## config.mk

```make
export PLATFORM = ihp-sg13g2
export DESIGN_NAME = mem_stage_flat
export DESIGN_NICKNAME = d
export VERILOG_FILES = /design/src/rtl/mem_stage_pkg.sv /design/src/rtl/mem_stage_if.sv /design/src/rtl/mem_lane_align.sv /design/src/rtl/mem_stage.sv /design/src/flat_wrapper.sv
export SDC_FILE = /design/constraint.sdc
export NUM_CORES = 1
export LEC_CHECK = 0
export BUFFER_PORTS_ARGS = -buffer_cell sg13g2_buf_1
export CORE_ASPECT_RATIO = 0.6
export CORE_MARGIN = 24
export CORE_UTILIZATION = 25
export DETAILED_ROUTE_END_ITERATION = 10
export PLACE_DENSITY = 0.44
export RECOVER_POWER = 50
export SLEW_MARGIN = 40
export SYNTH_ARGS = -nofsm -noshare
export SYNTH_HDL_FRONTEND = slang
export SYNTH_SLANG_ARGS = --single-unit
```

## constraint.sdc

```tcl
create_clock -name clk -period 1.6 [get_ports clk]
set_input_delay 0.4 -clock clk [delete_from_list [all_inputs] [get_ports clk]]
set_output_delay 0.4 -clock clk [all_outputs]
set_load 0.01 [all_outputs]
```

## src/rtl/mem_stage_pkg.sv

```systemverilog
// Shared definitions for the memory stage: access-size encodings, FSM states, timeout default.
package mem_stage_pkg;

    localparam int unsigned TIMEOUT_DEFAULT = 255;

    // funct3[1:0] selects the access size, funct3[2] selects zero extension on loads
    localparam logic [1:0] SZ_B = 2'b00;
    localparam logic [1:0] SZ_H = 2'b01;
    localparam logic [1:0] SZ_W = 2'b10;
    localparam int         F3_UNSIGNED = 2;

    typedef enum logic [1:0] {
        ST_IDLE,
        ST_ACCESS,
        ST_WAIT_RESP
    } state_t;

endpackage

```

## src/rtl/mem_stage_if.sv

```systemverilog
// Data-memory request/response bus between the memory stage and the data memory.
interface mem_stage_if;
    logic        req;
    logic        we;
    logic [31:0] addr;
    logic [31:0] wdata;
    logic [3:0]  be;
    logic        ready;
    logic        rvalid;
    logic [31:0] rdata;

    modport master (
        output req, we, addr, wdata, be,
        input  ready, rvalid, rdata
    );

    modport slave (
        input  req, we, addr, wdata, be,
        output ready, rvalid, rdata
    );
endinterface

```

## src/rtl/mem_lane_align.sv

```systemverilog
// Combinational byte-lane logic: store byte enables and data replication, load lane extraction.
module mem_lane_align
    import mem_stage_pkg::*;
(
    input  logic [2:0]  funct3,
    input  logic [1:0]  addr_lo,
    input  logic [31:0] store_data,
    input  logic [31:0] rdata,
    output logic [3:0]  be,
    output logic [31:0] wdata,
    output logic [31:0] load_data
);

    logic [7:0]  byte_sel;
    logic [15:0] half_sel;
    logic        sign_ext;

    always_comb begin
        case (addr_lo)
            2'd0:    byte_sel = rdata[7:0];
            2'd1:    byte_sel = rdata[15:8];
            2'd2:    byte_sel = rdata[23:16];
            default: byte_sel = rdata[31:24];
        endcase
        half_sel = addr_lo[1] ? rdata[31:16] : rdata[15:0];
        sign_ext = ~funct3[F3_UNSIGNED];
    end

    always_comb begin
        be        = 4'b1111;
        wdata     = store_data;
        load_data = rdata;
        case (funct3[1:0])
            SZ_B: begin
                be        = 4'b0001 << addr_lo;
                wdata     = {4{store_data[7:0]}};
                load_data = {{24{sign_ext & byte_sel[7]}}, byte_sel};
            end
            SZ_H: begin
                be        = addr_lo[1] ? 4'b1100 : 4'b0011;
                wdata     = {2{store_data[15:0]}};
                load_data = {{16{sign_ext & half_sel[15]}}, half_sel};
            end
            default: begin
                be        = 4'b1111;
                wdata     = store_data;
                load_data = rdata;
            end
        endcase
    end

endmodule

```

## src/rtl/mem_stage.sv

```systemverilog
// Pipeline memory stage: sequences data-memory accesses, aborts on timeout, registers MEM/WB.
// Define MEM_STAGE_MISALIGN_EN to trap misaligned H/W accesses instead of truncating the address.
//   state        | meaning
//   ST_IDLE      | pass ALU results through; latch a memory op and start it
//   ST_ACCESS    | request on the bus, held stable until accepted
//   ST_WAIT_RESP | load accepted, waiting for read data
module mem_stage
    import mem_stage_pkg::*;
#(
    parameter int unsigned TIMEOUT = TIMEOUT_DEFAULT
) (
    input  logic               clk,
    input  logic               rst_n,
    input  logic               ex_valid,
    input  logic [31:0]        ex_alu_result,
    input  logic [31:0]        ex_rs2_data,
    input  logic [4:0]         ex_rd,
    input  logic [2:0]         ex_funct3,
    input  logic               ex_reg_write,
    input  logic               ex_mem_read,
    input  logic               ex_mem_write,
    mem_stage_if.master        dmem,
    output logic               mem_stall,
    output logic               wb_valid,
    output logic               wb_reg_write,
    output logic [4:0]         wb_rd,
    output logic [31:0]        wb_data,
    output logic               misalign,
    output logic               timeout_err
);

    localparam int CNT_W = (TIMEOUT > 1) ? $clog2(TIMEOUT) : 1;
    localparam logic [CNT_W-1:0] TMR_LOAD = CNT_W'(TIMEOUT - 1);

    state_t            state, state_nx;
    logic [31:0]       op_addr, op_data;
    logic [4:0]        op_rd;
    logic [2:0]        op_funct3;
    logic              op_reg_write, op_load;
    logic [CNT_W-1:0]  tmr;

    logic              ex_mem, misaligned, accept;
    logic [31:0]       eff_addr;
    logic              resp, tmo;
    logic              req_c, we_c, stall_c;
    logic [3:0]        be;
    logic [31:0]       wdata, load_data;

    assign ex_mem = ex_valid & (ex_mem_read | ex_mem_write);

    always_comb begin
        eff_addr = ex_alu_result;
        if (ex_funct3[1:0] == SZ_H)
            eff_addr[0] = 1'b0;
        else if (ex_funct3[1:0] != SZ_B)
            eff_addr[1:0] = 2'b00;
    end

`ifdef MEM_STAGE_MISALIGN_EN
    always_comb begin
        misaligned = 1'b0;
        if (ex_mem) begin
            if (ex_funct3[1:0] == SZ_H)
                misaligned = ex_alu_result[0];
            else if (ex_funct3[1:0] != SZ_B)
                misaligned = |ex_alu_result[1:0];
        end
    end
`else
    assign misaligned = 1'b0;
    assign misalign   = 1'b0;
`endif

    assign accept = ex_mem & ~misaligned;

    // A load that is merely accepted is not a response; only data or store acceptance completes.
    always_comb begin
        resp = 1'b0;
        case (state)
            ST_ACCESS:    resp = op_load ? (dmem.ready & dmem.rvalid) : dmem.ready;
            ST_WAIT_RESP: resp = dmem.rvalid;
            default:      resp = 1'b0;
        endcase
    end

    assign tmo = (state != ST_IDLE) && (tmr == '0) && !resp;

    always_ff @(posedge clk or negedge rst_n) begin
        if (!rst_n)
            state <= ST_IDLE;
        else
            state <= state_nx;
    end

    always_comb begin
        state_nx = state;
        case (state)
            ST_IDLE: begin
                if (accept)
                    state_nx = ST_ACCESS;
            end
            ST_ACCESS: begin
                if (resp || tmo)
                    state_nx = ST_IDLE;
                else if (op_load && dmem.ready)
                    state_nx = ST_WAIT_RESP;
            end
            ST_WAIT_RESP: begin
                if (resp || tmo)
                    state_nx = ST_IDLE;
            end
            default: state_nx = ST_IDLE;
        endcase
    end

    always_comb begin
        req_c   = 1'b0;
        we_c    = 1'b0;
        stall_c = 1'b0;
        case (state)
            ST_IDLE: stall_c = accept;
            ST_ACCESS: begin
                req_c   = 1'b1;
                we_c    = ~op_load;
                stall_c = ~(resp | tmo);
            end
            ST_WAIT_RESP: stall_c = ~(resp | tmo);
            default: stall_c = 1'b0;
        endcase
        if (!rst_n)
            stall_c = 1'b0;
    end

    assign dmem.req   = req_c;
    assign dmem.we    = we_c;
    assign dmem.addr  = {op_addr[31:2], 2'b00};
    assign dmem.be    = be;
    assign dmem.wdata = wdata;
    assign mem_stall  = stall_c;

    mem_lane_align u_lane (
        .funct3     (op_funct3),
        .addr_lo    (op_addr[1:0]),
        .store_data (op_data),
        .rdata      (dmem.rdata),
        .be         (be),
        .wdata      (wdata),
        .load_data  (load_data)
    );

    always_ff @(posedge clk or negedge rst_n) begin
        if (!rst_n) begin
            op_addr      <= '0;
            op_data      <= '0;
            op_rd        <= '0;
            op_funct3    <= '0;
            op_reg_write <= 1'b0;
            op_load      <= 1'b0;
        end else if (state == ST_IDLE && accept) begin
            op_addr      <= eff_addr;
            op_data      <= ex_rs2_data;
            op_rd        <= ex_rd;
            op_funct3    <= ex_funct3;
            op_reg_write <= ex_reg_write;
            op_load      <= ex_mem_read;
        end
    end

    always_ff @(posedge clk or negedge rst_n) begin
        if (!rst_n)
            tmr <= '0;
        else if (state == ST_IDLE)
            tmr <= TMR_LOAD;
        else if (tmr != '0)
            tmr <= tmr - 1'b1;
    end

    always_ff @(posedge clk or negedge rst_n) begin
        if (!rst_n) begin
            wb_valid     <= 1'b0;
            wb_reg_write <= 1'b0;
            wb_rd        <= '0;
            wb_data      <= '0;
            timeout_err  <= 1'b0;
`ifdef MEM_STAGE_MISALIGN_EN
            misalign     <= 1'b0;
`endif
        end else begin
            wb_valid     <= 1'b0;
            wb_reg_write <= 1'b0;
            timeout_err  <= 1'b0;
`ifdef MEM_STAGE_MISALIGN_EN
            misalign     <= 1'b0;
`endif
            if (state == ST_IDLE) begin
                if (ex_valid && !ex_mem) begin
                    wb_valid     <= 1'b1;
                    wb_rd        <= ex_rd;
                    wb_data      <= ex_alu_result;
                    wb_reg_write <= ex_reg_write && (ex_rd != 5'd0);
                end
`ifdef MEM_STAGE_MISALIGN_EN
                else if (misaligned) begin
                    wb_valid <= 1'b1;
                    wb_rd    <= ex_rd;
                    wb_data  <= '0;
                    misalign <= 1'b1;
                end
`endif
            end else if (resp) begin
                wb_valid     <= 1'b1;
                wb_rd        <= op_rd;
                wb_data      <= op_load ? load_data : 32'h0;
                wb_reg_write <= op_load && op_reg_write && (op_rd != 5'd0);
            end else if (tmo) begin
                wb_valid    <= 1'b1;
                wb_rd       <= op_rd;
                wb_data     <= '0;
                timeout_err <= 1'b1;
            end
        end
    end

endmodule

```

## src/flat_wrapper.sv

```systemverilog
// flat-port wrapper written by rule: the top's interface ports become plain ports
module mem_stage_flat import mem_stage_pkg::*;
#(
    parameter int unsigned TIMEOUT = TIMEOUT_DEFAULT
)
  (clk, rst_n, ex_valid, ex_alu_result, ex_rs2_data, ex_rd, ex_funct3, ex_reg_write, ex_mem_read, ex_mem_write, mem_stall, wb_valid, wb_reg_write, wb_rd, wb_data, misalign, timeout_err, dmem_req, dmem_we, dmem_addr, dmem_wdata, dmem_be, dmem_ready, dmem_rvalid, dmem_rdata);
  mem_stage_if dmem_i ();
  input  logic clk;
  input  logic rst_n;
  input  logic ex_valid;
  input  logic [31:0] ex_alu_result;
  input  logic [31:0] ex_rs2_data;
  input  logic [4:0] ex_rd;
  input  logic [2:0] ex_funct3;
  input  logic ex_reg_write;
  input  logic ex_mem_read;
  input  logic ex_mem_write;
  output logic mem_stall;
  output logic wb_valid;
  output logic wb_reg_write;
  output logic [4:0] wb_rd;
  output logic [31:0] wb_data;
  output logic misalign;
  output logic timeout_err;
  output wire logic [$bits(dmem_i.req)-1:0] dmem_req;
  output wire logic [$bits(dmem_i.we)-1:0] dmem_we;
  output wire logic [$bits(dmem_i.addr)-1:0] dmem_addr;
  output wire logic [$bits(dmem_i.wdata)-1:0] dmem_wdata;
  output wire logic [$bits(dmem_i.be)-1:0] dmem_be;
  input wire logic [$bits(dmem_i.ready)-1:0] dmem_ready;
  input wire logic [$bits(dmem_i.rvalid)-1:0] dmem_rvalid;
  input wire logic [$bits(dmem_i.rdata)-1:0] dmem_rdata;
  assign dmem_req = dmem_i.req;
  assign dmem_we = dmem_i.we;
  assign dmem_addr = dmem_i.addr;
  assign dmem_wdata = dmem_i.wdata;
  assign dmem_be = dmem_i.be;
  assign dmem_i.ready = dmem_ready;
  assign dmem_i.rvalid = dmem_rvalid;
  assign dmem_i.rdata = dmem_rdata;
  mem_stage #(.TIMEOUT(TIMEOUT)) u_core (.clk(clk), .rst_n(rst_n), .ex_valid(ex_valid), .ex_alu_result(ex_alu_result), .ex_rs2_data(ex_rs2_data), .ex_rd(ex_rd), .ex_funct3(ex_funct3), .ex_reg_write(ex_reg_write), .ex_mem_read(ex_mem_read), .ex_mem_write(ex_mem_write), .dmem(dmem_i), .mem_stall(mem_stall), .wb_valid(wb_valid), .wb_reg_write(wb_reg_write), .wb_rd(wb_rd), .wb_data(wb_data), .misalign(misalign), .timeout_err(timeout_err));
endmodule
```

## Word-level counts from Yosys, hierarchy flattened

Cells that the tools add are included.

| storage, ports and cells | value |
|---|---|
| output and inout bits | 112 |
| bits in registers | 124 |
| bits of input ports | 112 |
| word-level logic and storage cells | 99 |

| cells by class | value |
|---|---|
| add/sub/neg operators | 1 |
| bitwise gates (word level) | 9 |
| shifts and indexed selects | 1 |
| muxes and demuxes | 40 |
| reduce and logical (&&, ||, !) cells | 25 |
| equality and inequality tests | 10 |

Operators by type and width:

| cell | number |
|---|---|
| $mux 32 | 5 |
| $pmux 32 s2 | 2 |
| $pmux 8 s3 | 1 |
| $mux 5 | 4 |
| $mux 16 | 1 |
| $mux 8 | 2 |
| $mux 1 | 15 |
| $mux 2 | 5 |
| $reduce_bool 5->1 | 2 |
| $eq 2x1->1 const B | 4 |
| $logic_and 1x1->1 | 8 |
| $logic_not 8->1 | 1 |
| $pmux 4 s2 | 1 |
| $reduce_bool 8->1 | 1 |
| $sub 8x1->8 const B | 1 |
| $logic_not 2->1 | 3 |
| $pmux 2 s3 | 1 |
| $reduce_bool 2->1 | 3 |
| $and 1x1->1 | 4 |
| $eq 2x2->1 const B | 2 |
| $mux 4 | 1 |
| $ne 2x1->1 const B | 2 |
| $pmux 1 s2 | 2 |
| $shl 1x2->4 const A | 1 |
| other kinds (10) | 14 |

## Depth between registers and ports, before layout

Gate-level depths: netlist of the first run.

| logic depth | value |
|---|---|
| depth in word-level cells | 9 |
| depth in mapped cells | 11 |
| gate-level depth less buffers | 6 |

## Hierarchy

Synthesis of the first run repeated with hierarchy kept, for this count alone.

| second synthesis, totals | value |
|---|---|
| cells, all modules | 662 |
| area total of the unflattened synthesis | 12152.2 um^2 |

Modules (own cells, without submodules):

| module | sequential area each (um^2) | cells each | area an instance (um^2) | instances |
|---|---|---|---|---|
| mem_stage | 6074.6 | 467 | 10146.1 | 1 |
| mem_lane_align | 0.0 | 195 | 2006.1 | 1 |

## Worst setup path before layout of the first run

No wires, ideal clock.

| timing path | value |
|---|---|
| kind | input -> output |
| start point | input port ex_mem_read |
| end point | output port mem_stall |
| data arrival time | 1.072 ns |
| data required time | 1.200 ns |
| cell stages on the path | 6 |
| path buffers | 3 |
| setup slack | 0.128 ns |
| cell sequence | nor2_1 nand3b_1 buf_1 buf_2 buf_2 a21oi_1 |

| on the way | value |
|---|---|
| cells in the longest elaborated chain, start to end | 4 |

RTL lines:

| what | line | RTL |
|---|---|---|
| start, declared | flat_wrapper.sv:16 | `input logic ex_mem_read;` |
| $or 1x1->1 | mem_stage.sv:49 | `assign ex_mem = ex_valid & (ex_mem_read \| ex_mem_write);` |
| $and 1x1->1 | mem_stage.sv:49 |  |
| $pmux 1 s2 | mem_stage.sv:120 | `case (state)` |
| $mux 1 | mem_stage.sv:130 | `if (!rst_n)` |
| end, declared | flat_wrapper.sv:18 | `output logic mem_stall;` |

No other way between the ends.

## Final worst setup path of the first run

| timing path | value |
|---|---|
| start point | register u_core.state[1] |
| end point | output port mem_stall |

| on the way | value |
|---|---|
| cells in the longest elaborated chain, start to end | 8 |
| elaborated cells between the ends (all ways) | 13 |
| classes of those cells | 2 x eq/ne; 3 x mux; 2 x bitwise; 6 x reduce/logical |

RTL lines:

| what | line | RTL |
|---|---|---|
| start, declared | mem_stage.sv:35 | `state_t state, state_nx;` |
| start signal, assigned | mem_stage.sv:92 | `state <= state_nx;` |
| $eq 2x2->1 / $eq 2x1->1 (equally long branches) | mem_stage.sv:79, mem_stage.sv:120 |  |
| $pmux 1 s2 | mem_stage.sv:79 | `case (state)` |
| $logic_not 1->1 | mem_stage.sv:86 | `assign tmo = (state != ST_IDLE) && (tmr == '0) && !resp;` |
| $logic_and 1x1->1 | mem_stage.sv:86 |  |
| $or 1x1->1 | mem_stage.sv:125, mem_stage.sv:127 |  |
| $not 1->1 | mem_stage.sv:125, mem_stage.sv:127 |  |
| $pmux 1 s2 * | mem_stage.sv:120 |  |
| $mux 1 * | mem_stage.sv:130 |  |

Mark *: on every way between the ends. The rest lies on a longest branch, timed or not.

==> impl_results.md, run 1 <==
* Iter 0 DRT Violations at ~210
* Slowest CP cell: dfrbpq_2
* Clk pin slew, worst setup/hold paths at 0.03 ns
* CP Capture Type: output port
* Hold EP: u_core.op_data[24]
* Pre-CTS WS at -0.180 ns
* Setup-failing EPs final at 0
* Max-fanout violation count at 1
* Routed len/inst at between 30 and 40 um
* Tap Count at 0
* Filler cell count at 2941
* Final core occ at 0.339
* Clk Latency, worst-skew pair at 0.37 ns
* Cells on worst reg2reg path at 8
* Worst slew pin tran at roughly 0.32 ns
* FF-to-FF End: u_core.wb_data[17]
* CTS max path bufs at 3
* Gpl congestion at about 0.55
* WP data arrival at 1.14 ns
* PwrDens at roughly 1100 nW/um^2
* Max Slew Vio Count at 0
* Status: finished, violations left
* PortBufs at 220
* DR vias at around 5.5k
* Seq cells post-synth at 124
* DRC Markers at 0
* Area leader, netlist: dfrbpq_1
* Post-DP HPWL at 27900 um
* Initial antenna violation count at 0
* Overall Power at about 0.016 W
* Area Overhead vs Synth at 33.3%
* Nets@finish at 1041
* CP required at ~1.2 ns
* Reg2reg setup slack at roughly 0.13 ns
* Gate power share at 0.320
* Drt pass-1 iters at 4
* Die width at around 320 um
* CTS root buf: buf_8
* Core Footprint at approximately 45000 sq um
* Critical path, cell by cell: buf_1 -> nand2b_1 -> a21o_1 -> a21oi_2 -> buf_2
* Post-synthesis instance total at between 600 and 700
* Largest net degree at the start of global routing at 17
* Post-Syn Area at between 10000 and 15000 sq um
* Routed Antenna Nets at 0
* Yosys top cell area share at 0.533
* Worst Skew at roughly 0.0037 ns
* Worst r2r src: u_core.state[1]
* Yosys cell types at 32
* Fmax at about 650 MHz
* Syn Area/Cell at around 19 sq um
* Worst hold start: ex_rs2_data[24]
* Hold WS at approximately 0.22 ns
* YS warnings at 1
* # diodes at 0
* CTS buffer count at just under 50
* Die area at 69100 sq um
* Synth Flop Type: dfrbpq_1
* Post-synthesis sequential area ratio at 0.533
* DR vias/cell at 5.88
* Setup ws final at 0.0556 ns
* Die Ht at between 200 and 250 um
* Sequential share of power at 0.422
* Internal at between 0.01 and 0.015 W
* Worst path max stage delay at approximately 0.19 ns
* Sw power at roughly 0.0045 W
* Vias in the first global route at between 6k and 7k
* P_leak at a little under 2000 nW
* CTS HTree Levels at 5
* Critical Path Source Type: flip-flop
* Cells after DPL at between 800 and 900
* Final period util at 0.965
* I/O Pins at ~220
* Worst relative slew slack at 0.874
* First-pass GRT wire length at just under 50000 um
* Hold/Removal Path Class: in -> reg
* Ranking of synthesized cells by area: dfrbpq_1 53%, mux2_1 17%, a22oi_1 5.3%
* Layout cell share with drive strength beyond 1 at 0.120
* Final Critical Period at about 1.5 ns
* GRT Total Usage at 0.0646
* Fin. Hold Viols at 0
* Starting Density at 0.255
* Site Rows at 43
* Commonest non-fill, non-tap cell in the layout: buf_1
* Hold Path Stages at 2
* Violated checks: max-fanout violations
* RSZ-0062 raised after global routing: true
* Total routed wirelength at around 34000 um
* Setup CP Type: reg -> out
* Number of max-cap violations at 0
* CTS tree: done
* Clk sink count at about 120
* Most frequent cells in the layout: 318 x buf_1, 116 x dfrbpq_1, 106 x mux2_1, 56 x a22oi_1, 46 x buf_8
* Share of power burned in the clock network at 0.258
* Maximum net fanout on the critical path at 5
* Global route overflow at 0
* VDD IR-drop max at around 8.6 mV
* Sw Share at 0.275
* Post-Layout Cell Count at slightly above 900
[worst max path at each step]
stage / end / startpoint / slack [ns]
finish: mem_stall / u_core.state[1] / 0.06
global route: mem_stall / u_core.tmr[2] / -0.03
CTS: mem_stall / u_core.state[1] / 0.002
detailed placement: u_core.wb_data[16] / dmem_rvalid / -0.18
global placement: u_core.wb_data[0] / dmem_rvalid / 0.02
floorplan: mem_stall / ex_mem_read / 0.13
[state kept, by name, summed over array words and instances (netlist names)]
| name | cells |
|---|---|
| u_core.wb_data | 32 |
| u_core.op_reg_write | 1 |
| u_core.timeout_err | 1 |
| u_core.op_funct3 | 3 |
| u_core.tmr | 8 |
| u_core.op_rd | 5 |
| u_core.op_load | 1 |
| u_core.wb_rd | 5 |
| u_core.op_data | 32 |
| u_core.state | 2 |
| u_core.wb_reg_write | 1 |
| u_core.wb_valid | 1 |
| u_core.op_addr | 32 |
[Yosys cell counts, types with 2 or more instances]
master	n
nand2b_1	8
a21o_1	12
and2_1	4
or3_1	7
or2_1	3
mux2_1	106
nor3_1	4
nor4_1	4
buf_2	15
nand3_1	15
dfrbpq_1	124
buf_8	2
nand4_1	3
buf_1	67
nand3b_1	6
inv_1	31
o21ai_1	29
nor2_1	18
nand2_1	23
a221oi_1	2
a22oi_1	56
a21oi_1	32
nor2b_1	21
mux4_1	2
[metal layers]
metal   track usage  routed length [um]  up-vias
Metal5            0                   0        -
Metal4            0                 176        0
Metal3        0.122               17400       38
Metal2        0.137               16700     2589
Metal1            -                   -     2847
[cells by family (layout without fill, tap and decap cells)]
family	Yosys count	in the layout	synth area share
compound gates	132	132	0.119
flops	124	124	0.533
simple gates	118	118	0.0939
buf+inv	118	445	0.0770
mux	108	108	0.175
other cells	1	3	0.000637
xor+xnor	1	1	0.00127
[per-stage QoR]
step / instance area, sq um / TNS [ns]
floorplan: 11400 / 0
global placement: 13300 / 0
detailed placement: 13300 / -2.47
CTS: 15100 / 0
global route: 15200 / -0.200
finish: 15200 / 0
[final cells by class]
class / instances / area [sq um] / share of cell area
sequential: 124 / 6090 / 0.401
multi-input combinational: 359 / 4490 / 0.295
inverter: 33 / 196 / 0.0129
clock inverter: 4 / 21.8 / 0.00143
tie: 3 / 21.8 / 0.00143
clock buffer: 49 / 1500 / 0.0990
timing repair buffer: 359 / 2880 / 0.189
[power groups by stage]
stage | registers, W | logic [W] | clock network (W)
floorplan | 0.00674 | 0.00315 | 0
global placement | 0.00689 | 0.00503 | 0
detailed placement | 0.00687 | 0.00504 | 0
CTS | 0.00687 | 0.00518 | 0.00423
global route | 0.00699 | 0.00574 | 0.00439
finish | 0.00684 | 0.00518 | 0.00418
[critical path, delay by kind of cell, from the launching register on]
kind / cells / cell delay, ns
DFF: 1 / 0.19
buffers and inverters: 2 / 0.22
and+or+nand+nor: 1 / 0.15
AOI/OAI and AO/OA: 2 / 0.22
[repair_timing]
item,4_1_cts,5_1_grt
gates cloned,0,0
hold buffers,0,0
setup buffers,36,10
setup endpoints to repair,23,41
gates resized for setup,20,23
pin swaps,8,7
No activity file was read; power rests on OpenSTA's default activity.
==> inputs of run 2 (changes only) <==
--- a/config.mk
+++ b/config.mk
@@ -5,12 +5,12 @@
 export SDC_FILE = /design/constraint.sdc
 export NUM_CORES = 1
 export LEC_CHECK = 0
-export BUFFER_PORTS_ARGS = -buffer_cell sg13g2_buf_1
 export CORE_ASPECT_RATIO = 0.6
 export CORE_MARGIN = 24
 export CORE_UTILIZATION = 25
 export DETAILED_ROUTE_END_ITERATION = 10
-export PLACE_DENSITY = 0.44
+export DONT_BUFFER_PORTS = 1
+export PLACE_DENSITY = 0.38
 export RECOVER_POWER = 50
 export SLEW_MARGIN = 40
 export SYNTH_ARGS = -nofsm -noshare
==> impl_results.md, run 2 (synthesized netlist as in run 1, its figures left out) <==
* Gate power share at 0.245 (was 0.320)
* Die Ht at 213 um (unchanged)
* Worst relative slew slack at 0.876 (was 0.874)
* Global route overflow at 0 (unchanged)
* Wire length on Metal2 at 15700 um (was 16700 um)
* GRT Total Usage at 0.0607 (was 0.0646)
* CTS root buf: buf_8 (unchanged)
* Number of max-cap violations at 0 (unchanged)
* Clk Latency, worst-skew pair at 0.38 ns (was 0.37 ns)
* Overall Power at 0.0152 W (was 0.0162 W)
* Core Footprint at 44800 sq um (unchanged)
* Gpl congestion at 0.536 (was 0.549)
* PortBufs at 0 (was 220)
* CTS buffer count at 49 (unchanged)
* Clk sink count at 124 (unchanged)
* Biggest regs: u_core.op_addr x32, u_core.op_data x32, u_core.wb_data x32 (unchanged)
* Setup-failing EPs final at 0 (unchanged)
* Fin area at 13000 sq um (was 15200 sq um)
* Site Rows at 43 (unchanged)
* Status: finished, violations left (unchanged)
* CP Capture Type: output port (unchanged)
* Metal4 Use GR at 0.000745 (was 0)
* Starting Density at 0.255 (unchanged)
* Routed Antenna Nets at 0 (unchanged)
* VDD IR-drop max at 8.75 mV (was 8.61 mV)
* CTS HTree Levels at 5 (unchanged)
* CP Launch Point: u_core.tmr[1] (was u_core.state[1])
* Tap Count at 0 (unchanged)
* WP data arrival at 1.15 ns (was 1.14 ns)
* RSZ-0062 raised after global routing: true (unchanged)
* PwrDens at 1170 nW/um^2 (was 1070 nW/um^2)
* Max Slew Vio Count at 0 (unchanged)
* Metal3 WL at 15800 um (was 17400 um)
* First-pass GRT wire length at 44500 um (was 48400 um)
* Global routing usage on Metal3 at 0.109 (was 0.122)
* Routed wl Metal4 at 765 um (was 176 um)
* Sw Share at 0.275 (about the same)
* Hold/Removal Path Class: in -> async (was in -> reg)
* Drt pass-1 iters at 4 (unchanged)
* DR vias at 4592 (was 5474)
* Final core occ at 0.290 (was 0.339)
* Layout cell share with drive strength beyond 1 at 0.134 (was 0.120)
* Post-DP HPWL at 25200 um (was 27900 um)
* Nets@finish at 758 (was 1041)
* Sw power at 0.00418 W (was 0.00446 W)
* Area Overhead vs Synth at 13.8% (was 33.3%)
* I/O Pins at 224 (unchanged)
* P_leak at 2080 nW (was 1940 nW)
* Critical Path Source Type: flip-flop (unchanged)
* CP required at 1.20 ns (about the same)
* Post-DP Area at 11300 sq um (was 13300 sq um)
* Most frequent cells in the layout: 117 x dfrbpq_1, 105 x mux2_1, 56 x a22oi_1, 56 x buf_1, 38 x buf_8 (was 318 x buf_1, 116 x dfrbpq_1, 106 x mux2_1, 56 x a22oi_1, 46 x buf_8)
* Sequential share of power at 0.478 (was 0.422)
* Filler cell count at 2926 (was 2941)
* Worst Skew at 0.00584 ns (was 0.00372 ns)
* Fin. Hold Viols at 0 (unchanged)
* Die width at 324 um (unchanged)
* Max-fanout violation count at 1 (unchanged)
* Worst slew pin tran at 0.310 ns (was 0.316 ns)
* Vias in the first global route at 4938 (was 6119)
* FF-to-FF End: u_core.wb_data[3] (was u_core.wb_data[17])
* Violated checks: max-fanout violations (unchanged)
* Share of power burned in the clock network at 0.277 (was 0.258)
* Total routed wirelength at 32300 um (was 34200 um)
* Clk pin slew, worst setup/hold paths at 0.02 ns (was 0.03 ns)
* Commonest non-fill, non-tap cell in the layout: dfrbpq_1 (was buf_1)
* Reg area at 6090 sq um (about the same)
* Die area at 69100 sq um (unchanged)
* CTS tree: done (unchanged)
* Cells on worst reg2reg path at 8 (unchanged)
* Worst r2r src: u_core.op_addr[0] (was u_core.state[1])
* Final period util at 0.969 (was 0.965)
* Routed len/inst at 49.8 um (was 36.8 um)
* CTS max path bufs at 3 (unchanged)
* CP endpoint: mem_stall (unchanged)
* Reg2reg setup slack at 0.16 ns (was 0.13 ns)
* Multi-input gate area at 4470 sq um (was 4490 sq um)
* Final Critical Period at 1.55 ns (was 1.54 ns)
* DRC Markers at 0 (unchanged)
* Busiest grt layer: Metal2 (unchanged)
* Iter 0 DRT Violations at 298 (was 212)
* Maximum net fanout on the critical path at 4 (was 5)
* Initial antenna violation count at 0 (unchanged)
* Metal2 usage at 0.135 (was 0.137)
* DR vias/cell at 7.09 (was 5.88)
* Internal at 0.0110 W (was 0.0117 W)
* # diodes at 0 (unchanged)
* Hold WS at 0.139 ns (was 0.218 ns)
* Setup CP Type: reg -> out (unchanged)
* Fmax at 645 MHz (was 648 MHz)
* Largest net degree at the start of global routing at 126 (was 17)
run 2: changes by cell type in the layout (fill, tap and decap cells not counted), sizes merged:
cell / delta
buf: -283
run 2: worst max-delay path, cell delays in order, from the launching register on:
cell      delay (ns)
dfrbpq_2        0.19
nor4_2          0.18
nand2_2         0.11
buf_8           0.10
nand3_1         0.05
a21o_1          0.09
a21oi_2         0.07
run 2: final cells by class:
| class | instances | share of cell area |
|---|---|---|
| multi-input combinational | 359 | 0.344 |
| sequential | 124 | 0.469 |
| timing repair buffer | 76 | 0.0526 |
| clock buffer | 49 | 0.116 |
| clock inverter | 4 | 0.00168 |
| inverter | 33 | 0.0151 |
| tie | 3 | 0.00168 |
run 2: through the flow:
step	instances	setup slack [ns]	TNS, ns
2_1_floorplan	604	0.128	0
3_3_place_gp	584	0.0636	0
3_5_place_dp	584	-0.0176	-0.0176
4_1_cts	642	-0.0235	-0.0235
5_1_grt	648	-0.0798	-0.0798
6_report	648	0.0497	0
run 2: power groups by stage:
stage / sequential, W / clock (W) / combinational (W)
2_1_floorplan: 0.00674 / 0 / 0.00315
3_3_place_gp: 0.00736 / 0 / 0.00361
3_5_place_dp: 0.00734 / 0 / 0.00369
4_1_cts: 0.00735 / 0.00428 / 0.00374
5_1_grt: 0.00746 / 0.00444 / 0.00415
6_report: 0.00727 / 0.00422 / 0.00373
run 2: worst min path at each step:
| stage | endpoint | slack [ns] | depth (start not counted) |
|---|---|---|---|
| floorplan | u_core.wb_reg_write | 0.27 | 2 |
| global placement | u_core.wb_reg_write | 0.28 | 2 |
| detailed placement | u_core.wb_reg_write | 0.30 | 2 |
| CTS | u_core.op_addr[1] | 0.12 | 2 |
| global route | u_core.op_data[8] | 0.10 | 1 |
| finish | u_core.op_data[1] | 0.14 | 0 |
run 2: what timing repair did:
action / CTS / global route
pin swaps: 3 / 7
gates resized for setup: 16 / 6
setup endpoints to repair: 22 / 16
hold buffers: 0 / 0
setup buffers: 5 / 6
run 2: routing by layer:
layer | part of all wire | vias up
Metal5 | 0 | -
Metal2 | 0.49 | 2224
Metal4 | 0.024 | 0
Metal1 | - | 2272
Metal3 | 0.49 | 96
